==> config.mk <==
export PLATFORM = asap7
export DESIGN_NAME = axis_m
export DESIGN_NICKNAME = d
export VERILOG_FILES = /design/src/rtl/axis_m.sv
export SDC_FILE = /design/constraint.sdc
export NUM_CORES = 1
export LEC_CHECK = 0
export BUFFER_PORTS_ARGS = -buffer_cell BUFx2_ASAP7_75t_R
export CAP_MARGIN = 20
export CORE_AREA = 1.5 1.5 14.1 14.3
export CORNER = BC
export DETAILED_ROUTE_END_ITERATION = 6
export DIE_AREA = 0 0 15.6 15.8
export GPL_ROUTABILITY_DRIVEN = 0
export GPL_TIMING_DRIVEN = 1
export PLACE_DENSITY = 0.86
export SLEW_MARGIN = 40
export SYNTH_ARGS = -nofsm -noshare
export SYNTH_HDL_FRONTEND = slang
export SYNTH_SLANG_ARGS = --single-unit
==> constraint.sdc <==
# times in ps, capacitances in fF
create_clock -name clk -period 430 [get_ports clk]
set_input_delay 86 -clock clk [delete_from_list [all_inputs] [get_ports clk]]
set_output_delay 86 -clock clk [all_outputs]
set_load 0.5 [all_outputs]
==> src/rtl/axis_m.sv <==
// AXI4-Stream master adapter: internal valid/ready beats are buffered in a
// first-word-fall-through FIFO and presented on an AXIS master port.
module axis_m #(
    parameter int WIDTH = 32,
    parameter int DEPTH = 4
) (
    input  logic                       clk,
    input  logic                       rst,
    input  logic                       valid_in,
    input  logic [WIDTH-1:0]           data_in,
    input  logic                       last_in,
    output logic                       ready_out,
    output logic [WIDTH-1:0]           m_axis_tdata,
    output logic                       m_axis_tvalid,
    input  logic                       m_axis_tready,
    output logic                       m_axis_tlast,
    output logic [$clog2(DEPTH):0]     count,
    output logic                       pkt_sent
);

    localparam int AW = $clog2(DEPTH);
    localparam int CW = AW + 1;

    logic [WIDTH:0]  mem [DEPTH];
    logic [AW-1:0]   wr_ptr;
    logic [AW-1:0]   rd_ptr;
    logic            full;
    logic            empty;
    logic            push;
    logic            pop;

    assign full  = (count == CW'(DEPTH));
    assign empty = (count == '0);

    // ready_out comes from registered occupancy only, so there is no
    // combinational path from m_axis_tready back to the internal source.
    assign ready_out     = ~full;
    assign m_axis_tvalid = ~empty;
    assign {m_axis_tlast, m_axis_tdata} = mem[rd_ptr];

    assign push = valid_in & ready_out;
    assign pop  = m_axis_tvalid & m_axis_tready;

    always_ff @(posedge clk) begin
        if (push && !rst) begin
            mem[wr_ptr] <= {last_in, data_in};
        end
    end

    always_ff @(posedge clk) begin
        if (rst) begin
            wr_ptr   <= '0;
            rd_ptr   <= '0;
            count    <= '0;
            pkt_sent <= 1'b0;
        end else begin
            if (push) begin
                wr_ptr <= wr_ptr + 1'b1;
            end
            if (pop) begin
                rd_ptr <= rd_ptr + 1'b1;
            end
            if (push && !pop) begin
                count <= count + 1'b1;
            end else if (pop && !push) begin
                count <= count - 1'b1;
            end
            pkt_sent <= pop & m_axis_tlast;
        end
    end

endmodule

==> results of run 1 <==
==> layout make-up <==
class	instances	share of cell area [%]
Clock buffer	30	5.150
Timing Repair Buffer	84	5.892
Tap cell	92	2.481
Sequential cell	142	38.33
Clock inverter	1	0.06741
Multi-Input combinational cell	466	42.23
Inverter	143	5.851
==> cell families (layout without fill, tap and decap cells) <==
family	count (synthesis)	in the layout	synth area share [%]
AOI/OAI and AO/OA	243	243	23.91
buffers and inverters	217	258	12.78
and+or+nand+nor	220	220	21.35
DFF	142	142	41.48
xor gates and xnor gates	3	3	0.4820
==> metal layers <==
layer / global-route usage [%] / wire length [um] / part of all wire [%]
M3: 21.24 / 1042 / 49
M7: 0 / 0 / 0
M5: 2.341 / 49 / 2.3
M6: 0 / 1 / 0.047
M4: 3.500 / 299 / 14
M2: 23.44 / 716 / 34
==> worst max-delay path, cell delays in order (launching register included) <==
cell	delay [ps]
DFFHQNx1	36
BUFx3	38
INVx1	72
OA211x2	60
AO21x1	20
BUFx2	16
==> power breakdown <==
part	switching [W]	internal, W
combinational	0.000195	0.000240
clock	0.000192	0.000355
sequential	0.0000780	0.000742
total	0.000466	0.00134
==> metrics by stage <==
stage / hold WS, ps / cells / power [W] / area [um2] / util [%]
6_report: 36.41 / 958 / 0.001802 / 108.1 / 69.20
5_1_grt: 33.97 / 958 / 0.001847 / 108.1 / 69.20
4_1_cts: 34.58 / 958 / 0.001801 / 108.1 / 69.20
3_5_place_dp: 44.75 / 927 / 0.001265 / 102.5 / 65.59
3_3_place_gp: 44.67 / 927 / 0.001256 / 102.5 / 65.59
2_1_floorplan: 43.80 / 825 / 0.001190 / 99.83 / -
==> synthesized netlist by cell type <==
cell type / number / area [um2]
AND2x2: 3 / 0.2624
INVx4: 1 / 0.08748
AO21x2: 96 / 9.798
OR4x1: 1 / 0.1021
AND3x1: 39 / 3.412
DFFHQNx1: 142 / 41.41
BUFx6f: 9 / 1.312
XNOR2x2: 1 / 0.1604
NAND2x1: 34 / 2.974
AND4x1: 100 / 10.21
XOR2x2: 2 / 0.3208
OAI21x1: 3 / 0.3499
BUFx2: 47 / 3.426
OA21x2: 1 / 0.1021
BUFx4f: 4 / 0.4666
OR3x1: 4 / 0.3499
BUFx3: 14 / 1.225
AOI21x1: 3 / 0.3499
OA211x2: 35 / 4.082
NAND3x1: 1 / 0.1604
INVx1: 140 / 6.124
NAND3x2: 2 / 0.5832
OR2x2: 1 / 0.08748
AO21x1: 105 / 9.185
INVx2: 2 / 0.1166
NOR2x1: 33 / 2.887
NAND2x2: 2 / 0.2916
==> registers in the layout, indices dropped and copies added (netlist names), named ones only <==
register  count
mem         132
count         3
rd_ptr        2
wr_ptr        2
pkt_sent      1
==> how the worst max path moves through the flow <==
stage	from	to	slack, ps	depth (start not counted)
detailed placement	flop	m_axis_tlast	103	5
floorplan	flop	m_axis_tdata[10]	192	6
global route	flop	m_axis_tlast	25	5
CTS	flop	m_axis_tlast	38	5
global placement	flop	m_axis_tlast	110	5
finish	flop	m_axis_tlast	38	5
==> impl_results.md, run 1 <==
* First-pass GRT wire length at 3369 um
* Register area at between 40 and 50 um2
* DIE HEIGHT at 15.80 um
* Worst-Margin Slew at between 100 and 150 ps
* Die Area at 246.5 um2
* CP max FO at 34
* Count of cells resized by post-cts repair at 0
* CP Launch Type: flop
* Period Utilization, post-route at 91.22%
* Number of fill cells in the layout at 772
* Vias in the first global route at 6941
* Setup WS post-layout at 37.77 ps
* Hold Path Sink: count[1]
* PwrDens at 16670 mW/mm2
* WL/cell at 2.203 um
* CTS sink cnt at 142
* Synth Area per Inst at 0.1210 um2
* Ant. Diodes at 0
* Global route overflow at 0
* Core area at 156.3 um2
* Post-synthesis cell count at slightly above 800
* CTS HTree Levels at 4
* Max Clock Freq at between 2000 and 3000 MHz
* Clock Path Buffers at 2
* Most frequent cells in the layout: INVx1 (140), DFFHQNx1 (140), AO21x1 (105), AND4x1 (100), AO21x2 (96)
* Later-pin clock latency in the skew report at 62 ps
* Worst r2r path cells at 4
* Post-synth net total at 862
* Postcts setup bufs at 0
* Worst reg2reg setup slack at 157 ps
* Largest net degree at the start of global routing at 70
* GRT Total Usage at 10.40%
* Hold path depth at 2
* Dpl hpwl at 1235 um
* Final hold viol count at 0
* Seq cells post-synth at 142
* Yosys warns at 1
* Starting DRT DRC Count at 261
* Clock skew at approximately 3.3 ps
* MaxCap Viol Count at 0
* Reg-to-Reg End: mem[1][18]
* Antenna Violating Nets Remaining at 0
* Synth Cell Area at 99.83 um2
* Crit. End Element: output pin
* Area of the multi-input gates at 45.66 um2
* # rows at 46
* Die X at 15.60 um
* Rel. slew slack at 53.68%
* Root buf cell: BUFx4
* Min Tclk post-route at roughly 390 ps
* Synth unique cells at 27
* I/O pin count at 76
* TritonCTS clock tree: done
* Reg-to-reg startpoint: wr_ptr[0]
* Status: finished clean
* P_leak at 65.16 nW
* Clock transition at path regs at 11 ps
* DRC at 0
* WP data required at around 340 ps
* Peak VDD IR at approximately 4.2 mV
* CTS Buf Count at 17
* Hold Path Origin: rst
* Hold crit path type: primary input to flop
* Routed Wire Length at 2110 um
* Final Max Slew Viols at 0
* Register area share after synthesis at a little over 40%
* Detailed Routing Iterations Pass 1 at 4
* Vias/cell at 7.825
* Place WS at 103.4 ps
* Crit path DAT at ~310 ps
* I/O Buffers at 75
* CP Class: flop to output pin
* RSZ-0062 raised after global routing: false
* Initial Util at a little under two thirds
* Setup TNS at 0 ps
* Endpoints failing setup at 0
* Vias at approximately 7500
* Hold_buf cts at 0
* Nets at 891
* P&R area growth vs syn at 8.325%
* Layout cell share with drive strength beyond 1 at a little under a third
No activity file was read; power rests on OpenSTA's default activity.
==> run 2, diff against run 1 <==
--- a/config.mk
+++ b/config.mk
@@ -7,13 +7,16 @@
 export LEC_CHECK = 0
 export BUFFER_PORTS_ARGS = -buffer_cell BUFx2_ASAP7_75t_R
 export CAP_MARGIN = 20
-export CORE_AREA = 1.5 1.5 14.1 14.3
+export CELL_PAD_IN_SITES_DETAIL_PLACEMENT = 2
+export CELL_PAD_IN_SITES_GLOBAL_PLACEMENT = 2
+export CORE_AREA = 1.5 1.5 17.3 17.5
 export CORNER = BC
 export DETAILED_ROUTE_END_ITERATION = 6
-export DIE_AREA = 0 0 15.6 15.8
+export DIE_AREA = 0 0 18.8 19
 export GPL_ROUTABILITY_DRIVEN = 0
 export GPL_TIMING_DRIVEN = 1
-export PLACE_DENSITY = 0.86
+export PLACE_DENSITY_LB_ADDON = 0.1
+export SKIP_LAST_GASP = 1
 export SLEW_MARGIN = 40
 export SYNTH_ARGS = -nofsm -noshare
 export SYNTH_HDL_FRONTEND = slang
==> impl_results.md, run 2 (synthesis gave the netlist of run 1 again) <==
* Status: finished clean
* Largest register FFs at 132 (unchanged)
* Hold crit path type: primary input to flop
* First-pass GRT wire length at 3870 um (+15%)
* Clock Path Buffers at 2 (unchanged)
* # rows at 58 (+26%)
* Postcts setup bufs at 0 (unchanged)
* CTS Buf Count at 17 (unchanged)
* Worst reg2reg setup slack at 145 ps (-12 ps)
* CP Class: flop to output pin
* Later-pin clock latency in the skew report at 62 ps (about the same)
* Vias at 7255 (-3.2%)
* Root buf cell: BUFx4
* Worst-Margin Slew at 163.4 ps (+15.19 ps)
* Peak VDD IR at 3.538 mV (-16%)
* CTS HTree Levels at 4 (unchanged)
* P&R area growth vs syn at 8.559%
* Layout cell share with drive strength beyond 1 at 30.37% (unchanged)
* Vias in the first global route at 7431 (+7.1%)
* Crit path max-delay family: flip-flops
* Period Utilization, post-route at 87.20% (-4.0 points)
* Reg-to-reg startpoint: wr_ptr[0]
* PwrDens at 16270 mW/mm2 (-2.4%)
* Worst path buffer plus inverter count at 2 (-1)
* Hold path depth at 2 (unchanged)
* Crit-path cells: BUFx6f > OA211x2 > AO21x1 > BUFx2
* Count of cells resized by post-cts repair at 0 (unchanged)
* I/O Buffers at 75 (unchanged)
* Clock skew at 3.758 ps (+0.4088 ps)
* Die Area at 357.2 um2 (+45%)
* Clock transition at path regs at 12 ps (about the same)
* Crit-path slowest cell: DFFHQNx3
* Final hold viol count at 0 (unchanged)
* Dpl hpwl at 1461 um (+18%)
* Post-route insts no fill at 982 (+2.5%)
* Routed Wire Length at 2480 um (+18%)
* DRC at 0 (unchanged)
* CP Launch Type: flop
* Reg-to-Reg End: mem[1][11]
* Initial Util at 40.43% (-23 points)
* Top flop regs: mem: 132 flops, count: 3 flops
* MaxCap Viol Count at 0 (unchanged)
* Starting DRT DRC Count at 147 (-44%)
* Most frequent cells in the layout: INVx1 (140), DFFHQNx1 (140), AO21x1 (105), AND4x1 (100), AO21x2 (96)
* Vias/cell at 7.388 (-5.6%)
* Crit path DAT at 289 ps (-17 ps)
* Placed cell count at 951 (+2.6%)
* Hold Path Origin: rst
* Rel. slew slack at 48.94% (-4.7 points)
* CP max stage delay at 75 ps (+3 ps)
* Final Max Slew Viols at 0 (unchanged)
* Endpoints failing setup at 0 (unchanged)
* CP max FO at 68 (+100%)
* TritonCTS clock tree: done
* WP data required at 344 ps (about the same)
* Ant. Diodes at 0 (unchanged)
* Biggest register: mem
* Min Tclk post-route at 375.0 ps (-17.28 ps)
* Max Clock Freq at 2667 MHz (+4.6%)
* WL/cell at 2.525 um (+15%)
* I/O pin count at 76 (unchanged)
* P_leak at 64.73 nW (-0.66%)
* RSZ-0062 raised after global routing: false
* Crit. End Element: output pin
* DIE HEIGHT at 19 um (+20%)
* Detailed Routing Iterations Pass 1 at 4 (unchanged)
* Largest net degree at the start of global routing at 93 (+33%)
* Die X at 18.80 um (+21%)
* Core area at 246.9 um2 (+58%)
* Setup TNS at 0 ps (unchanged)
* Hold Path Sink: count[0]
* Global route overflow at 0 (unchanged)
* Nets at 891 (unchanged)
* Worst r2r path cells at 4 (unchanged)
* Antenna Violating Nets Remaining at 0 (unchanged)
* CTS sink cnt at 142 (unchanged)
* GRT Total Usage at 8.425% (-2.0 points)
* Hold_buf cts at 0 (unchanged)
-- run 2: cell types whose count changed in the layout (fill, tap and decap cells not counted) --
cell	previous run	this run
BUFx24	0	1
BUFx3	7	6
INVx3	1	7
INVx5	0	1
BUFx6f	2	3
BUFx2	78	75
BUFx4f	3	4
BUFx12	7	1
-- run 2: worst max-delay path by stage --
stage               from  slack [ps]  cells past startpoint                to
floorplan           flop         192                      6  m_axis_tdata[10]
finish              flop          55                      4  m_axis_tdata[17]
global placement    flop         140                      4  m_axis_tdata[17]
detailed placement  flop         139                      4  m_axis_tdata[17]
global route        flop          46                      4  m_axis_tdata[17]
CTS                 flop          72                      4  m_axis_tdata[17]
-- run 2: metal layers --
| layer | wire length, um | share of wire (%) | vias up | global-route usage, % |
|---|---|---|---|---|
| M4 | 157 | 6.3 | 57 | 2.238 |
| M5 | 55 | 2.2 | 0 | 1.665 |
| M3 | 1280 | 52 | 284 | 18.24 |
| M1 | - | - | 2850 | - |
| M7 | 0 | 0 | - | 0 |
| M2 | 986 | 40 | 4064 | 18.55 |
| M6 | 0 | 0 | 0 | 0 |
-- run 2: report_power, final --
part           switching [W]  leakage [nW]  internal [W]
registers          0.0000778          22.7      0.000741
logic               0.000197          37.3      0.000240
clock network       0.000210          4.66      0.000298
-- run 2: worst register-to-register path: stages (launching register included) --
cell,delay (ps)
DFFHQNx2,46
INVx4,21
OA211x2,93
NAND2x2,71
AO21x1,46
-- run 2: final cells by class --
cell class | count | area [um2]
Tap cell | 116 | 3.383
Timing Repair Buffer | 84 | 6.430
Multi-Input combinational cell | 466 | 45.66
Inverter | 143 | 6.328
Sequential cell | 142 | 41.45
Fill cell | 1610 | 138.6
Clock buffer | 23 | 4.505
Clock inverter | 8 | 0.6124
-- run 2: metrics by stage --
stage          hold WS (ps)  worst slack [ps]  instance area [um2]  total power [W]  utilization (%)
5_1_grt               33.87             46.10                108.4         0.001816            43.89
6_report              35.28             55.05                108.4         0.001764            43.89
2_1_floorplan         43.80             191.9                99.83         0.001190                -
3_5_place_dp          44.96             138.9                103.3         0.001273            41.82
3_3_place_gp          44.80             139.6                103.3         0.001262            41.82
4_1_cts               34.57             72.11                108.4         0.001772            43.89
==> run 3, diff against run 2 <==
==> constraint.sdc (replaced) <==
# times in ps, capacitances in fF
create_clock -name clk -period 433 [get_ports clk]
set_input_delay 86.6 -clock clk [delete_from_list [all_inputs] [get_ports clk]]
set_output_delay 86.6 -clock clk [all_outputs]
set_load 0.5 [all_outputs]
==> impl_results.md, run 3 (synthesis gave the netlist of run 1 again) <==
* # rows at 58 (unchanged)
* Detailed Routing Iterations Pass 1 at 3 (-1)
* GRT Total Usage at 8.367% (-0.058 points)
* MaxCap Viol Count at 0 (unchanged)
* Dpl hpwl at 1456 um (-0.31%)
* Gate power share at 24.3% (-0.5 points)
* Postcts setup bufs at 0 (unchanged)
* Min Tclk post-route at about 400 ps
* Post-route insts no fill at 983 (+0.10%)
* Final Max Slew Viols at 0 (unchanged)
* Placed cell count at 951 (unchanged)
* Layout cell share with drive strength beyond 1 at 30.45% (+0.080 points)
* Die X at 18.80 um (unchanged)
* Ant. Diodes at 0 (unchanged)
* Register area at 41.45 um2 (unchanged)
* Flop pwr share at 45.6% (-0.8 points)
* CTS sink cnt at 142 (unchanged)
* P&R area growth vs syn at 8.982%
* Setup TNS at 0 ps (unchanged)
* Largest register FFs at 132 (unchanged)
* I/O pin count at 76 (unchanged)
* WL/cell at 2.532 um (+0.26%)
* Final hold viol count at 0 (unchanged)
* Vias in the first global route at 7356 (-1.0%)
* Period Utilization, post-route at around 90%
* CTS HTree Levels at 4 (unchanged)
* Int Power at 0.001302 W (+1.8%)
* Tot Pwr at 0.001783 W (+1.1%)
* Root buf cell: BUFx4
* Worst-Margin Slew at 172.3 ps (+8.927 ps)
* P_leak at 65.17 nW (+0.67%)
* Nets at 891 (unchanged)
* Later-pin clock latency in the skew report at 62 ps (about the same)
* TritonCTS clock tree: done
* Peak VDD IR at 3.823 mV (+8.1%)
* CP max FO at 68 (unchanged)
* Clock skew at 4.250 ps (+0.4928 ps)
* Vias at 7372 (+1.6%)
* Hold_buf cts at 0 (unchanged)
* Global route overflow at 0 (unchanged)
* End-of-flow core utilization at 44.06% (+0.17 points)
* CP max stage delay at 75 ps (about the same)
* Switching power at 0.0004808 W (-0.79%)
* Max Clock Freq at around 2600 MHz
* DRC at 0 (unchanged)
* Core area at 246.9 um2 (unchanged)
* Status: finished clean
* RSZ-0062 raised after global routing: false
* Number of fill cells in the layout at 1606 (-0.25%)
* Hold crit path type: primary input to flop
* Die Area at 357.2 um2 (unchanged)
* Clock Power Share at 30.1% (+1.3 points)
* Area of the multi-input gates at 45.66 um2 (unchanged)
* Clock transition at path regs at 12 ps (about the same)
* Routed Wire Length at 2489 um (+0.36%)
* Most frequent cells in the layout: INVx1 (140), DFFHQNx1 (140), AO21x1 (105), AND4x1 (100), AO21x2 (96)
* Crit-path slowest cell: DFFHQNx3
* Worst path buffer plus inverter count at 2 (unchanged)
* Crit path DAT at 305 ps (+17 ps)
* Clock Path Buffers at 2 (unchanged)
* Initial Util at 40.43% (unchanged)
* Starting DRT DRC Count at 178 (+21%)
* Vias/cell at 7.499 (+1.5%)
* PwrDens at 16390 mW/mm2 (+0.70%)
* WP data required at 346 ps (+2 ps)
* CP Class: flop to output pin
* Antenna Violating Nets Remaining at 0 (unchanged)
* Worst hold margin at 35.85 ps (+0.5696 ps)
* I/O Buffers at 75 (unchanged)
* Endpoints failing setup at 0 (unchanged)
* Rel. slew slack at 46.15% (-2.8 points)
* DIE HEIGHT at 19 um (unchanged)
* Sw Ratio at 26.97% (-0.51 points)
* CP Launch Type: flop
* Crit-path cells: BUFx6f > OA211x2 > AO21x1 > BUFx2
* Crit. End Element: output pin
* Count of cells resized by post-cts repair at 0 (unchanged)
* Crit path max-delay family: flip-flops
* First-pass GRT wire length at 3837 um (-0.85%)
* Largest net degree at the start of global routing at 93 (unchanged)
* CTS Buf Count at 17 (unchanged)
* Biggest register: mem
* Top flop regs: mem: 132 flops, count: 3 flops
-- run 3: worst reg2reg max path, stage delays in order (launching register included) --
cell	delay [ps]
DFFHQNx2	47
INVx4	25
OA211x2	77
NAND2x2	81
AO21x1	32
-- run 3: layout make-up --
type	count	area share, %
flip-flops and latches	142	38.10
inverters	143	5.816
multi-input cells	466	41.97
clock buffers	26	4.637
well taps	116	3.109
repair buffers	84	5.910
clock inverters	6	0.4556
-- run 3: power by group through the flow --
stage                     clock [W]  combinational [W]  sequential (W)
after floorplan                   0           0.000362        0.000820
after global placement            0           0.000426        0.000827
after detailed placement          0           0.000434        0.000829
after CTS                  0.000540           0.000437        0.000814
after global routing       0.000556           0.000458        0.000820
final                      0.000537           0.000434        0.000813
-- run 3: routing by layer --
| metal | share of wire (%) | up-vias | wire length (um) | GRT usage, % |
|---|---|---|---|---|
| M7 | 0 | - | 0 | 0 |
| M6 | 0 | 0 | 0 | 0 |
| M5 | 1.9 | 0 | 48 | 1.688 |
| M4 | 5.1 | 56 | 127 | 2.028 |
| M3 | 52 | 270 | 1296 | 18.32 |
| M2 | 41 | 4195 | 1017 | 18.31 |
| M1 | - | 2851 | - | - |
-- run 3: final timing paths --
| kind | endpoint | slack (ps) | depth (start not counted) | start |
|---|---|---|---|---|
| worst min-delay path | count[0] | 36 | 2 | rst |
| worst min register to register | mem[0][5] | 46 | 2 | mem[0][5] |
| worst max register to register | mem[1][14] | 162 | 4 | wr_ptr[0] |
| worst max-delay path | m_axis_tdata[17] | 41 | 4 | flop |
-- run 3: through the flow --
stage                     worst slack, ps  cell area, um2
after floorplan                     194.3           99.83
after global placement              141.8           103.3
after detailed placement            141.4           103.3
after CTS                           72.22           108.8
after global routing                35.42           108.8
final                               40.93           108.8
